===== config.mk =====
export PLATFORM = asap7
export DESIGN_NAME = input_bram_loader
export DESIGN_NICKNAME = d
export VERILOG_FILES = /design/src/rtl/input_bram_loader.sv
export SDC_FILE = /design/constraint.sdc
export NUM_CORES = 1
export LEC_CHECK = 0
export BUFFER_PORTS_ARGS = -buffer_cell BUFx2_ASAP7_75t_R
export CORE_ASPECT_RATIO = 1.1
export CORE_MARGIN = 0.5
export CORE_UTILIZATION = 65
export CORNER = TC
export CTS_BUF_LIST = BUFx4_ASAP7_75t_R BUFx8_ASAP7_75t_R
export DETAILED_ROUTE_END_ITERATION = 8
export PLACE_DENSITY_LB_ADDON = 0.1
export REMOVE_ABC_BUFFERS = 1
export SLEW_MARGIN = 20
export SYNTH_ARGS = -nofsm -noshare
export SYNTH_HDL_FRONTEND = slang
export SYNTH_SLANG_ARGS = --single-unit

===== constraint.sdc =====
# times in ps, capacitances in fF
create_clock -name i_clock -period 1360 [get_ports i_clock]
set_input_delay 136 -clock i_clock [delete_from_list [all_inputs] [get_ports i_clock]]
set_output_delay 136 -clock i_clock [all_outputs]
set_load 2 [all_outputs]

===== src/rtl/input_bram_loader.sv =====
// Stream-to-BRAM band loader: writes channel*col*KERNEL_ROW_SIZE words per band into the
// input BRAM, then hands the band to the transfer controller and waits for its release.
module input_bram_loader #(
   parameter int INPUT_BRAM_DEPTH         = 224*244,
   parameter int INPUT_BRAM_ADDRESS_WIDTH = $clog2(INPUT_BRAM_DEPTH),
   parameter int KERNEL_ROW_SIZE          = 3,
   parameter int DATA_WIDTH               = 32,
   parameter int INPUT_CHANNEL_WIDTH      = 8,
   parameter int INPUT_COL_WIDTH          = 6,
   parameter int BAND_COUNT_WIDTH         = 6
) (
   input  logic                                i_clock,
   input  logic                                i_reset,
   input  logic                                i_enable,
   input  logic                                i_start,
   input  logic [INPUT_CHANNEL_WIDTH-1:0]      i_feature_channel,
   input  logic [INPUT_COL_WIDTH-1:0]          i_feature_col,
   input  logic [BAND_COUNT_WIDTH-1:0]         i_band_total,
   input  logic                                i_s_valid,
   output logic                                o_s_ready,
   input  logic [DATA_WIDTH-1:0]               i_s_data,
   input  logic                                i_reset_busy,
   input  logic                                i_band_release,
   output logic                                o_wenable,
   output logic [INPUT_BRAM_ADDRESS_WIDTH-1:0] o_waddress,
   output logic [DATA_WIDTH-1:0]               o_bram_data,
   output logic                                o_start_transfer_process,
   output logic [BAND_COUNT_WIDTH-1:0]         o_band_index,
   output logic                                o_frame_done,
   output logic                                o_cfg_error,
   output logic                                o_busy
);

   localparam int AW         = INPUT_BRAM_ADDRESS_WIDTH;
   localparam int BW_W       = AW + 2;
   localparam int KR_W       = $clog2(KERNEL_ROW_SIZE + 1);
   localparam int PROD_W_RAW = INPUT_CHANNEL_WIDTH + INPUT_COL_WIDTH + KR_W;
   localparam int PROD_W     = (PROD_W_RAW > BW_W) ? PROD_W_RAW : BW_W;

   localparam logic [PROD_W-1:0] DEPTH_P = PROD_W'(INPUT_BRAM_DEPTH);
   localparam logic [PROD_W-1:0] KROW_P  = PROD_W'(KERNEL_ROW_SIZE);

   localparam logic [2:0] S_IDLE     = 3'd0;
   localparam logic [2:0] S_WAIT_RST = 3'd1;
   localparam logic [2:0] S_LOAD     = 3'd2;
   localparam logic [2:0] S_START    = 3'd3;
   localparam logic [2:0] S_HOLD     = 3'd4;

   logic [2:0]                  state_q,      state_d;
   logic [AW-1:0]               addr_q,       addr_d;
   logic [BW_W-1:0]             band_words_q, band_words_d;
   logic [BAND_COUNT_WIDTH-1:0] band_total_q, band_total_d;
   logic [BAND_COUNT_WIDTH-1:0] band_idx_q,   band_idx_d;
   logic                        cfg_error_q,  cfg_error_d;
   logic                        wenable_q,    wenable_d;
   logic [AW-1:0]               waddress_q,   waddress_d;
   logic [DATA_WIDTH-1:0]       bram_data_q,  bram_data_d;
   logic                        start_q,      start_d;
   logic                        frame_done_q, frame_done_d;
   logic                        busy_q,       busy_d;

   logic [PROD_W-1:0] cfg_words;
   logic              cfg_bad;
   logic              accept;
   logic              last_word;
   logic              last_band;

   // Product is formed wide enough that an oversized configuration cannot wrap into range.
   assign cfg_words = PROD_W'(i_feature_channel) * PROD_W'(i_feature_col) * KROW_P;
   assign cfg_bad   = (cfg_words == '0) || (i_band_total == '0) || (cfg_words > DEPTH_P);

   assign o_s_ready = (state_q == S_LOAD) && !i_reset_busy && i_enable;
   assign accept    = o_s_ready && i_s_valid;
   assign last_word = (BW_W'(addr_q) == (band_words_q - 1'b1));
   assign last_band = (band_idx_q == (band_total_q - 1'b1));

   always_comb begin
      // NOTE: every _d starts from its _q (or 0 for pulses) so no path leaves it unassigned and no latch is inferred.
      state_d      = state_q;
      addr_d       = addr_q;
      band_words_d = band_words_q;
      band_total_d = band_total_q;
      band_idx_d   = band_idx_q;
      cfg_error_d  = cfg_error_q;
      wenable_d    = 1'b0;
      waddress_d   = waddress_q;
      bram_data_d  = bram_data_q;
      start_d      = 1'b0;
      frame_done_d = 1'b0;

      case (state_q)
         S_IDLE: begin
            if (i_start) begin
               cfg_error_d  = cfg_bad;
               band_words_d = cfg_words[BW_W-1:0];
               band_total_d = i_band_total;
               band_idx_d   = '0;
               addr_d       = '0;
               if (!cfg_bad) begin
                  state_d = S_WAIT_RST;
               end
            end
         end

         S_WAIT_RST: begin
            if (!i_reset_busy) begin
               state_d = S_LOAD;
            end
         end

         S_LOAD: begin
            if (accept) begin
               wenable_d   = 1'b1;
               waddress_d  = addr_q;
               bram_data_d = i_s_data;
               if (last_word) begin
                  addr_d  = '0;
                  state_d = S_START;
               end else begin
                  addr_d = addr_q + 1'b1;
               end
            end
         end

         // One cycle here guarantees the final write is already in memory when start is seen.
         S_START: begin
            start_d = 1'b1;
            state_d = S_HOLD;
         end

         S_HOLD: begin
            if (i_band_release) begin
               if (last_band) begin
                  frame_done_d = 1'b1;
                  band_idx_d   = '0;
                  state_d      = S_IDLE;
               end else begin
                  band_idx_d = band_idx_q + 1'b1;
                  state_d    = S_LOAD;
               end
            end
         end

         default: state_d = S_IDLE;
      endcase

      busy_d = (state_d != S_IDLE);
   end

   always_ff @(posedge i_clock or negedge i_reset) begin
      if (!i_reset) begin
         state_q      <= S_IDLE;
         addr_q       <= '0;
         band_words_q <= '0;
         band_total_q <= '0;
         band_idx_q   <= '0;
         cfg_error_q  <= 1'b0;
         wenable_q    <= 1'b0;
         waddress_q   <= '0;
         bram_data_q  <= '0;
         start_q      <= 1'b0;
         frame_done_q <= 1'b0;
         busy_q       <= 1'b0;
      end else if (i_enable) begin
         // NOTE: non-blocking assignments so every register samples the pre-edge values.
         state_q      <= state_d;
         addr_q       <= addr_d;
         band_words_q <= band_words_d;
         band_total_q <= band_total_d;
         band_idx_q   <= band_idx_d;
         cfg_error_q  <= cfg_error_d;
         wenable_q    <= wenable_d;
         waddress_q   <= waddress_d;
         bram_data_q  <= bram_data_d;
         start_q      <= start_d;
         frame_done_q <= frame_done_d;
         busy_q       <= busy_d;
      end
   end

   assign o_wenable                = wenable_q;
   assign o_waddress               = waddress_q;
   assign o_bram_data              = bram_data_q;
   assign o_start_transfer_process = start_q;
   assign o_band_index             = band_idx_q;
   assign o_frame_done             = frame_done_q;
   assign o_cfg_error              = cfg_error_q;
   assign o_busy                   = busy_q;

endmodule


### Word level (Yosys, flattened, before mapping)

Index checks and enable logic that the tools add are counted.

* muxes and demuxes: 22
* multiply operators: 2
* equal/unequal tests: 9
* div/mod/pow operators: 0
* order comparisons: 1
* shift-type cells: 0
* reduce and logical (&&, ||, !) cells: 16
* bitwise logic cells: 0
* add/subtract/negate cells: 4

Operators with widths (number)
* $mux W16: 3
* $pmux W16 S2: 1
* $eq A16 B18 Y1: 1
* $logic_not A18 Y1: 1
* $mux W3: 6
* $mux W6: 3
* $sub A16 B1 Y17 const B: 1
* $add A16 B1 Y16 const B: 1
* $gt A16 B16 Y1 const B: 1
* $mul A14 B2 Y16 const B: 1
* $pmux W3 S5: 1
* $mul A8 B6 Y14: 1
* $pmux W6 S2: 1
* $reduce_and A4 Y1: 2
* $add A6 B1 Y6 const B: 1
* $eq A3 B2 Y1 const B: 2
* $eq A6 B6 Y1: 1
* $logic_not A6 Y1: 1
* $mux W1: 6
* $ne A2 B2 Y1 const B: 3
* $reduce_and A3 Y1: 2
* $sub A6 B1 Y6 const B: 1
* $reduce_bool A2 Y1: 2
* $eq A3 B1 Y1 const B: 1
* 7 further kinds: 10

* input bits: 59
* memories kept: 0
* logic and storage cells: 66
* latch bits: 0
* bits in writable memories: 0
* memory bits (read-only): 0
* bits in registers: 100

### Logic depth before layout (Yosys ltp)

Gate-level depths: netlist (run 1).

* depth after elaboration: 9
* gate-level depth with buffers: 21
* mapped depth without buffers: 20

### Least setup slack after synthesis (run 1)

OpenSTA, ideal clock, no wires.

* path kind: in2reg
* start point: input i_feature_col[0]
* end point: register busy_q, in the netlist o_busy
* path slack: 477.2 ps
* data required time: 1335.6 ps
* library setup time: 24.4 ps
* data arrival time: 858.4 ps
* cell stages on the path: 20
* path buffers: 1
* cell sequence: BUFx2 -> AND2x2 -> FAx1 -> XOR2x2 -> FAx1 -> INVx1 -> FAx1 -> FAx1 -> INVx1 -> MAJx2 -> MAJx2 -> MAJx2 -> MAJx2 -> XOR2x2 -> XNOR2x2 -> OR5x1 -> AND5x1 -> AND5x1 -> OA211x2 -> OAI21x1

* cells in the longest elaborated chain, start to end: 9

RTL lines
* from (decl): line 17 `input logic [INPUT_COL_WIDTH-1:0] i_feature_col,`
* $mul A8 B6 Y14 *: line 69 `assign cfg_words = PROD_W'(i_feature_channel) * PROD_W'(i_feature_col) * KROW_P;`
* $mul A14 B2 Y16 *: line 69
* branches (longest 2 deep; another with $gt A16 B16 Y1)
* $logic_or A1 B1 Y1 *: line 70 `assign cfg_bad = (cfg_words == '0) || (i_band_total == '0) || (cfg_words > DEPTH_P);`
* $mux W3 *: line 99 `if (!cfg_bad) begin`
* $mux W3 *: line 93 `if (i_start) begin`
* $pmux W3 S5 *: line 91 `case (state_q)`
* $reduce_bool A3 Y1 *: line 147 `busy_d = (state_d != S_IDLE);`
* to (signal assigned): line 177 `busy_q <= busy_d;`
* to (decl): line 60 `logic busy_q, busy_d;`

Every way passes the cells marked *.
A chain may end at the register's enable or synchronous reset.

### Worst setup path after layout (run 1)

* start point: input i_feature_col[1]
* end point: register cfg_error_q, in the netlist o_cfg_error

* cells in the longest elaborated chain, start to end: 5

RTL lines
* $mul A8 B6 Y14 *: line 69
* $mul A14 B2 Y16 *: line 69
* branches (longest 2 deep; another with $gt A16 B16 Y1)
* $logic_or A1 B1 Y1 *: line 70
* to (signal assigned): line 171 `cfg_error_q <= cfg_error_d;`
* to (decl): line 54 `logic cfg_error_q, cfg_error_d;`

Marks and branches as above.

==> summary.txt, run 1 <==
Detailed routing
  • DR WL M4: 158 µm
  • Vias per inst: 6.689
  • Iter 0 DRT Violations: 137
  • DRC: 0
  • M2 Routed Length: 639 µm
  • Post-route ant nets: 0
  • DRT Pass-1 Iters: 4
  • WL per Instance: 1.566 µm
  • M3 wire len: 935 µm
  • Post-Route WL: 1779 µm
  • Via count: 7599

Layout
  • N_diodes: 0
  • Area Growth Syn to Fin: 14.08%
  • Share of layout cells above drive strength 1: 0.3842
  • Final Cell Area: 127.1 µm²
  • Final #Nets: 1112

Worst setup path
  • Crit-path cells: BUFx2 -> AND2x2 -> FAx1 -> XOR2x2 -> FAx1 -> INVx1 -> FAx1 -> INVx1 -> XNOR2x1 -> OA31x2 -> AOI21x1 -> OR3x1 -> XOR2x2 -> AND5x1 -> OA211x2 -> OA22x2
  • Setup CP Type: in -> reg
  • CP delay by family, top: adder cells
  • CP peak stage delay: 146 ps
  • Highest-delay cell along the critical path: FAx1
  • CP Capture Type: flop
  • CP arrival: 927 ps
  • Cell mode on critical path: FAx1
  • Buf/Inv on CP: 3
  • CP Max Fanout: 13
  • CP Data Required Time: 1410 ps
  • Critical Path Source Type: input port

Timing
  • Slew @ Worst Pin: 179.7 ps
  • Final setup vio count: 0
  • Relative slew slack: 0.4386
  • Final Hold Viols: 0
  • RSZ-0062 raised after global routing: false
  • Fmax: 1140 MHz
  • Clock Skews: 4.983 ps
  • Setup TNS: 0 ps
  • Final period utilization: 0.6452
  • Final min period: 877.4 ps
  • Pins over their slew limit: 0

Die
  • Die W: 13.48 µm
  • DIE HEIGHT: 14.73 µm
  • Starting Density: 0.6646
  • # IOs: 119
  • Die ar.: 198.6 µm²
  • Core area: 167.7 µm²
  • Row count: 50

Place
  • PortBufs: 118
  • Final GP Congestion: 0.5507
  • Dpl hpwl: 1406 µm
  • Placed inst area: 125.3 µm²

Global routing
  • First-pass GRT wire length: 3052 µm
  • Largest net degree at the start of global routing: 53
  • Tot GR Track Use: 0.1153
  • Congestion Overflow GR: 0
  • Vias in the first global route: 7062

Synth
  • Count leader, synth: INVx1
  • Post-synthesis cell type count: 42
  • Warnings, synthesis: 1
  • Synth top area cells: DFFASRHQNx1 34%, XNOR2x2 10%, AND2x2 6.2%, AND3x1 5.6%, AO21x1 5.3%
  • Register area share after synthesis: 0.3402
  • Mapped Avg Cell Area: 0.1339 µm²
  • Gate Count Post-Synth: 832
  • Number of synthesized register bits: 100
  • Cell area after synthesis: 111.4 µm²
  • Main synth FF type: DFFASRHQNx1
  • Area share of the leading cell type in the synthesized netlist: 0.3402
  • FFs w/ async S/R, synth: 1.000
  • Synth cell count leaders: 111 x INVx1, 100 x DFFASRHQNx1, 79 x AND2x2
  • Post-synth top area cell: DFFASRHQNx1

Pwr
  • P per Cell Area: 4410 nW/µm²
  • Net switching power: 226.9 µW
  • Comb pwr share: 0.639
  • Seq pwr share: 0.276
  • Maximum vdd ir drop: 1.332 mV
  • Leakage: 87.79 nW
  • Int Pwr: 333.6 µW
  • Sw frac: 0.4047
  • Clock Power Share: 0.085

Flow run
  • Max-cap viol count: 0

Clock tree
  • Worst-Skew Late Latency: 68 ps
  • Clock sink count: 100
  • Setup repair bufs after CTS: 0
  • CTS max path bufs: 2
  • # hold bufs at CTS: 0
  • H-Tree Level Count: 3
  • Cts repair resizes: 0
  • Clock transition at path regs: 32 ps
  • Root Driver: BUFx4
  • CTS buffer count: 9
  • TritonCTS clock tree: done

Status
  • Status: complete, no violations

Min path
  • Hold Crit Class: reg -> reg
flip-flops by register name, summed over array words and instances, names as in the netlist:
signal and flops:
o_cfg_error 1, o_start_transfer_process 1, band_words_q 16, addr_q 16, o_busy 1, state_q 3, o_bram_data 32, o_wenable 1
o_frame_done 1, o_band_index 6, band_total_q 6, o_waddress 16
cell type report:
class	count	area (µm²)
clock buffers	9	0.9185
multi-input cells	587	66.18
clock inverters	7	0.9185
tie cells	100	4.374
well taps	100	2.916
repair buffers	121	8.996
fillers	922	40.55
flip-flops and latches	100	37.91
inverters	112	4.913
worst paths after layout:
check                           slack (ps)              from  depth (start not counted)               to
worst max-delay path                   483  i_feature_col[1]                         16      o_cfg_error
worst min-delay path                    56      o_frame_done                          1     o_frame_done
worst min register to register          56      o_frame_done                          1     o_frame_done
min in group asynchronous               76           i_reset                          1   o_bram_data[0]
worst max register to register         699        state_q[1]                         12       addr_q[15]
max in group asynchronous             1141           i_reset                          2  band_words_q[5]
power by group through the flow:
| stage | sequential, mW | combinational (mW) | clock [mW] |
|---|---|---|---|
| 6_report | 0.155 | 0.358 | 0.0474 |
| 4_1_cts | 0.155 | 0.359 | 0.0478 |
| 2_1_floorplan | 0.154 | 0.309 | 0 |
| 5_1_grt | 0.157 | 0.375 | 0.0503 |
| 3_3_place_gp | 0.157 | 0.355 | 0 |
| 3_5_place_dp | 0.158 | 0.358 | 0 |
per-layer routing:
layer	GRT usage	up-vias	part of all wire
M5	0.03064	0	0.026
M2	0.2639	4135	0.36
M7	0	-	0
M3	0.2470	414	0.53
M6	0	0	0
M4	0.02069	59	0.089
M1	-	2991	-
per-stage QoR:
| step | hold WS [ps] | util | worst slack (ps) | power (mW) | std cells |
|---|---|---|---|---|---|
| after floorplan | 54.71 | - | 510.7 | 0.4625 | 899 |
| after global placement | 56.42 | 0.7455 | 423.0 | 0.5116 | 1118 |
| after detailed placement | 57.33 | 0.7472 | 413.3 | 0.5156 | 1120 |
| after CTS | 55.88 | 0.7582 | 483.5 | 0.5614 | 1136 |
| after global routing | 58.45 | 0.7582 | 457.4 | 0.5830 | 1136 |
| final | 55.92 | 0.7582 | 482.6 | 0.5606 | 1136 |
cells by family after synthesis:
group           synth area share
simple gates              0.2332
fa+ha+maj                0.05678
compound gates            0.1727
xor+xnor                  0.1312
buf+inv                  0.06555
flops                     0.3402
other cells            0.0003925
placed cells by master, fill, tap and decap left out, types with 3 or more instances in the layout:
cell and instances:
INVx1 111, OA211x2 13, FAx1 22, OA21x2 36, TIEHIx1 100, NAND2x1 54
MAJx2 14, OA22x2 5, AO221x1 4, XNOR2x2 71, OR5x1 5, OR4x1 6
BUFx2 117, AO21x1 67, AND5x1 3, AOI21x1 16, BUFx4 9, AND2x2 79
DFFASRHQNx1 100, OR2x2 15, OR3x1 20, XOR2x2 18, OAI21x1 16, NOR2x1 17
AND3x1 71, AND4x1 8, AOI22x1 5
(Power assumes the default switching activity.)
==> run 2, diff against run 1 <==
--- a/config.mk
+++ b/config.mk
@@ -8,7 +8,7 @@
 export BUFFER_PORTS_ARGS = -buffer_cell BUFx2_ASAP7_75t_R
 export CORE_ASPECT_RATIO = 1.1
 export CORE_MARGIN = 0.5
-export CORE_UTILIZATION = 65
+export CORE_UTILIZATION = 54
 export CORNER = TC
 export CTS_BUF_LIST = BUFx4_ASAP7_75t_R BUFx8_ASAP7_75t_R
 export DETAILED_ROUTE_END_ITERATION = 8
==> constraint.sdc (replaced) <==
# times in ps, capacitances in fF
create_clock -name i_clock -period 710 [get_ports i_clock]
set_input_delay 71 -clock i_clock [delete_from_list [all_inputs] [get_ports i_clock]]
set_output_delay 71 -clock i_clock [all_outputs]
set_load 2 [all_outputs]
==> summary.txt, run 2 (synthesized netlist as in run 1, its figures left out) <==
Status
  • Status: complete, no violations

Clock tree
  • CTS max path bufs: 2
  • TritonCTS clock tree: done
  • Worst-Skew Late Latency: 70 ps
  • Clock sink count: 100
  • Clock transition at path regs: 35 ps
  • Root Driver: BUFx4
  • CTS buffer count: 9
  • H-Tree Level Count: 3

Global routing
  • First-pass GRT wire length: 3129 µm
  • M2 GRT Util: 0.2184
  • Congestion Overflow GR: 0
  • Grt M4 use: 0.02007
  • Tot GR Track Use: 0.09781
  • GR peak layer: M2
  • Largest net degree at the start of global routing: 63
  • Global Route M3 Usage: 0.2140
  • Vias in the first global route: 7433

Detailed routing
  • DRT Pass-1 Iters: 4
  • Via count: 7799
  • M3 wire len: 998 µm
  • Post-Route WL: 1863 µm
  • WL per Instance: 1.507 µm
  • M2 Routed Length: 692 µm
  • Vias per inst: 6.310
  • Iter 0 DRT Violations: 131
  • DRC: 0
  • Post-route ant nets: 0
  • DR WL M4: 131 µm

Flow run
  • Max-cap viol count: 0

Layout
  • Final Cell Area: 136.1 µm²
  • Share of layout cells above drive strength 1: 0.4334
  • Most common cell after layout, fill and taps aside: BUFx2
  • Final #Nets: 1202
  • Register area: 37.91 µm²
  • Fillers: 1175
  • Highest-count cells in the layout ignoring fill and taps: 116 x BUFx2, 111 x INVx1, 100 x DFFASRHQNx1, 100 x TIEHIx1, 92 x BUFx3
  • N_diodes: 0
  • Area of the multi-input gates: 66.35 µm²
  • Area Growth Syn to Fin: 22.11%
  • Max reg flops: 32

Worst setup path
  • Worst R2R Setup Slack: 125 ps
  • Crit-path cells: BUFx2 -> AND2x4 -> FAx1 -> XOR2x2 -> FAx1 -> INVx1 -> FAx1 -> FAx1 -> INVx1 -> MAJx2 -> MAJx2 -> MAJx2 -> MAJx2 -> XOR2x2 -> XNOR2x2 -> OR5x1 -> AND5x1 -> AND5x1 -> OA211x2 -> OAI21x1
  • Setup CP Type: in -> reg
  • CP Data Required Time: 758 ps
  • R2r startpoint: state_q[1]
  • Critical Path Source Type: input port
  • CP Max Fanout: 5
  • Buf/Inv on CP: 3
  • Reg2reg path depth: 12
  • CP delay by family, top: adder cells
  • CP Capture Type: flop
  • R2r endpoint: addr_q[15]
  • Highest-delay cell along the critical path: FAx1
  • CP arrival: 739 ps
  • CP peak stage delay: 64 ps

Pwr
  • Leakage: 98.98 nW
  • P per Cell Area: 8771 nW/µm²
  • Final total power: 1.194 mW
  • Maximum vdd ir drop: 3.175 mV

Place
  • Final GP Congestion: 0.5611
  • Dpl hpwl: 1505 µm
  • Placed inst area: 133.2 µm²
  • Place WS: -75.84 ps
  • PortBufs: 118

Timing
  • Final setup vio count: 0
  • Setup ws final: 19.39 ps
  • Slew @ Worst Pin: 186.6 ps
  • Final Hold Slack: 7.917 ps
  • Pins over their slew limit: 0
  • Clock Skews: 6.704 ps
  • Fmax: 1448 MHz
  • Final period utilization: 0.9727
  • Final min period: 690.6 ps
  • Final Hold Viols: 0
  • Relative slew slack: 0.4169

Die
  • DIE HEIGHT: 16.07 µm
  • Core area: 202.1 µm²
  • # IOs: 119
  • Die ar.: 236.1 µm²
  • Starting Density: 0.5514
  • Row count: 55
  • Die W: 14.70 µm

Min path
  • Hold Crit Class: in -> async
-- run 2: cell types whose count changed in the layout (fill, tap and decap cells not counted), moves of 2 or more --
cell    change
BUFx3      +90
AND2x4      +3
AND2x2      -3
INVx3       -2
-- run 2: worst register-to-register path, stage by stage (launching register included) --
cell and delay, ps:
DFFASRHQNx1 91, INVx2 27, AND5x2 42, AND2x4 41
OAI21x1 39, OR5x1 68, OR4x1 55, OR3x1 45
OR3x1 43, OR2x2 32, OR3x1 35, XOR2x2 37
AND2x4 18
-- run 2: layer usage --
metal	share of wire	up-vias
M1	-	3172
M2	0.37	4278
M3	0.54	287
M4	0.070	62
M5	0.021	0
M6	0	0
M7	0	-
-- run 2: layout make-up --
type / count / area share
multi-input cells: 587 / 0.4876
flip-flops and latches: 100 / 0.2786
repair buffers: 211 / 0.1245
inverters: 112 / 0.03611
tie cells: 100 / 0.03214
well taps: 110 / 0.02357
clock inverters: 7 / 0.01071
clock buffers: 9 / 0.006750
-- run 2: power breakdown --
part,internal (mW),switching [mW],leakage [nW]
Combinational,0.460,0.339,79.9
Sequential,0.242,0.0537,16.7
Clock,0.0316,0.0671,2.30
Total,0.734,0.460,99.0
-- run 2: timing repair --
| action | 4_1_cts | 5_1_grt |
|---|---|---|
| hold buffers | 0 | 0 |
| setup buffers | 0 | 3 |
| endpoints found under the setup margin | 0 | 3 |
| gates resized for setup | 0 | 4 |
-- run 2: per-stage QoR --
| step | cells | TNS (ps) | utilization |
|---|---|---|---|
| after floorplan | 899 | -364.6 | - |
| after global placement | 1215 | -347.8 | 0.6579 |
| after detailed placement | 1217 | -438.6 | 0.6594 |
| after CTS | 1233 | 0 | 0.6711 |
| after global routing | 1236 | -2.780 | 0.6734 |
| final | 1236 | 0 | 0.6734 |
-- run 2: worst max-delay path by stage --
stage / slack, ps / endpoint / from / cells after the start
after global routing: -2 / state_q[0] / i_feature_col[2] / 20
after floorplan: -74 / state_q[0] / i_feature_col[1] / 19
after CTS: 2 / state_q[0] / i_feature_col[0] / 20
after detailed placement: -76 / state_q[0] / i_feature_col[0] / 20
final: 19 / state_q[0] / i_feature_col[2] / 20
after global placement: -63 / state_q[0] / i_feature_col[0] / 20
==> run 3, diff against run 2 <==
--- a/config.mk
+++ b/config.mk
@@ -8,7 +8,7 @@
 export BUFFER_PORTS_ARGS = -buffer_cell BUFx2_ASAP7_75t_R
 export CORE_ASPECT_RATIO = 1.1
 export CORE_MARGIN = 0.5
-export CORE_UTILIZATION = 54
+export CORE_UTILIZATION = 25
 export CORNER = TC
 export CTS_BUF_LIST = BUFx4_ASAP7_75t_R BUFx8_ASAP7_75t_R
 export DETAILED_ROUTE_END_ITERATION = 8
==> constraint.sdc (replaced) <==
# times in ps, capacitances in fF
create_clock -name i_clock -period 710 [get_ports i_clock]
set_input_delay 142 -clock i_clock [delete_from_list [all_inputs] [get_ports i_clock]]
set_output_delay 142 -clock i_clock [all_outputs]
set_load 2 [all_outputs]
==> summary.txt, run 3 (synthesized netlist as in run 1, its figures left out) <==
Detailed routing
  • Post-route ant nets: 0
  • Vias per inst: 6.122
  • M3 wire len: 1167 µm
  • Via count: 7995
  • Post-Route WL: 2335 µm
  • DRT Pass-1 Iters: 4
  • WL per Instance: 1.788 µm
  • Iter 0 DRT Violations: 208
  • DRC: 0
  • DR WL M4: 100 µm
  • M2 Routed Length: 1023 µm

Layout
  • Share of layout cells above drive strength 1: 0.4423
  • Final #Nets: 1220
  • Max reg flops: 32
  • Highest-count cells in the layout ignoring fill and taps: 111 x INVx1, 111 x BUFx2, 106 x BUFx3
  • Post-Layout Cell Count: 1306
  • Area Growth Syn to Fin: 26.19%
  • Fillers: 2237
  • N_diodes: 0
  • Final Cell Area: 140.6 µm²

Global routing
  • First-pass GRT wire length: 3769 µm
  • Vias in the first global route: 7623
  • Tot GR Track Use: 0.05914
  • Largest net degree at the start of global routing: 54
  • Congestion Overflow GR: 0

Die
  • Starting Density: 0.2537
  • Die W: 21.13 µm
  • DIE HEIGHT: 23.14 µm
  • Row count: 81
  • Die ar.: 489.0 µm²
  • Core area: 439.3 µm²
  • # IOs: 119

Flow run
  • Max-cap viol count: 0

Pwr
  • P per Cell Area: 9032 nW/µm²
  • Leakage: 104.5 nW
  • Maximum vdd ir drop: 2.581 mV

Clock tree
  • Worst-Skew Late Latency: 58 ps
  • Clock transition at path regs: 20 ps
  • CTS buffer count: 9
  • TritonCTS clock tree: done
  • Clock sink count: 100
  • # hold bufs at CTS: 0
  • H-Tree Level Count: 3
  • CTS max path bufs: 2
  • Root Driver: BUFx8

Worst setup path
  • R2r startpoint: band_words_q[0]
  • CP Max Fanout: 4
  • Worst R2R Setup Slack: 143 ps
  • CP arrival: 794 ps
  • Setup CP Type: in -> reg
  • CP Capture Type: flop
  • CP Data Required Time: 748 ps
  • Reg2reg path depth: 11
  • R2r endpoint: addr_q[1]
  • Critical Path Source Type: input port

Min path
  • Hold depth: 1
  • Hold Crit Class: reg -> reg
  • Hold_sp: o_frame_done
  • Hold path endpoint: o_frame_done

Timing
  • Final setup vio count: 8
  • Final Hold Viols: 0
  • Setup ws final: -46.84 ps
  • Slew @ Worst Pin: 192.2 ps
  • Clock Skews: 4.287 ps
  • Relative slew slack: 0.3993
  • RSZ-0062 raised after global routing: true
  • Final period utilization: 1.066
  • Final min period: 756.8 ps
  • Fmax: 1321 MHz
  • Pins over their slew limit: 0

Place
  • Placed Cells incl. Taps: 1278
  • Final GP Congestion: 0.5144
  • Dpl hpwl: 1837 µm
  • Place WS: -144.5 ps
  • Placed inst area: 135.5 µm²
  • PortBufs: 118

Status
  • Failing checks: setup timing
  • Status: finished with violations
==> run 3: stage by stage <==
| stage | hold slack, ps | setup TNS (ps) | total power [mW] | util |
|---|---|---|---|---|
| 2_1_floorplan | 54.71 | -1158 | 0.8858 | - |
| 3_3_place_gp | 57.54 | -1033 | 1.135 | 0.3084 |
| 3_5_place_dp | 57.58 | -1181 | 1.136 | 0.3084 |
| 4_1_cts | 57.27 | -250.2 | 1.283 | 0.3197 |
| 5_1_grt | 59.80 | -398.3 | 1.330 | 0.3201 |
| 6_report | 57.43 | -198.4 | 1.270 | 0.3201 |
==> run 3: cell type report <==
type / count / area (µm²) / area share
clock inverter: 4 / 0.3937 / 0.002799
timing repair buffer: 229 / 19.81 / 0.1409
clock buffer: 12 / 2.027 / 0.01441
sequential: 100 / 37.91 / 0.2696
tap: 162 / 4.724 / 0.03359
inverter: 112 / 4.913 / 0.03494
tie: 100 / 4.374 / 0.03110
multi-input combinational: 587 / 66.47 / 0.4727
==> run 3: worst max-delay path, cell delays in order <==
cell and delay [ps]:
BUFx2 20, AND2x4 21, XOR2x2 34, XOR2x2 27, AND2x2 22, FAx1 66
INVx1 27, FAx1 35, FAx1 39, INVx1 18, MAJx2 29, MAJx2 27
MAJx2 26, MAJx2 28, XOR2x2 36, XNOR2x2 40, NAND2x1 12, AND5x1 44
AND5x1 40, OA211x2 34, OA22x2 24
==> run 3: timing repair <==
action                     CTS  global route
resized for setup           35             0
pin swaps                   36            15
setup buffers               11             2
setup endpoints to repair    9             9
hold endpoints to repair     0             0
==> run 3: layer usage <==
| layer | part of all wire | global-route usage | vias to the layer above |
|---|---|---|---|
| M7 | 0 | 0 | - |
| M6 | 0 | 0 | 0 |
| M5 | 0.019 | 0.01491 | 0 |
| M4 | 0.043 | 0.01149 | 46 |
| M3 | 0.50 | 0.1244 | 219 |
| M2 | 0.44 | 0.1365 | 4521 |
| M1 | - | - | 3209 |
==> run 3: worst max-delay path by stage <==
stage / start / slack (ps) / end
after floorplan: i_feature_col[1] / -145 / state_q[0]
after global placement: i_feature_col[0] / -131 / state_q[0]
after detailed placement: i_feature_col[0] / -144 / state_q[0]
after CTS: i_feature_channel[3] / -56 / o_cfg_error
after global routing: i_feature_col[1] / -72 / o_cfg_error
final: i_feature_channel[1] / -47 / o_cfg_error
==> run 3: power breakdown <==
part	total (mW)	internal, mW	switching, mW
combinational	0.854	0.500	0.354
clock	0.120	0.0585	0.0614
sequential	0.297	0.243	0.0537
total	1.27	0.801	0.469
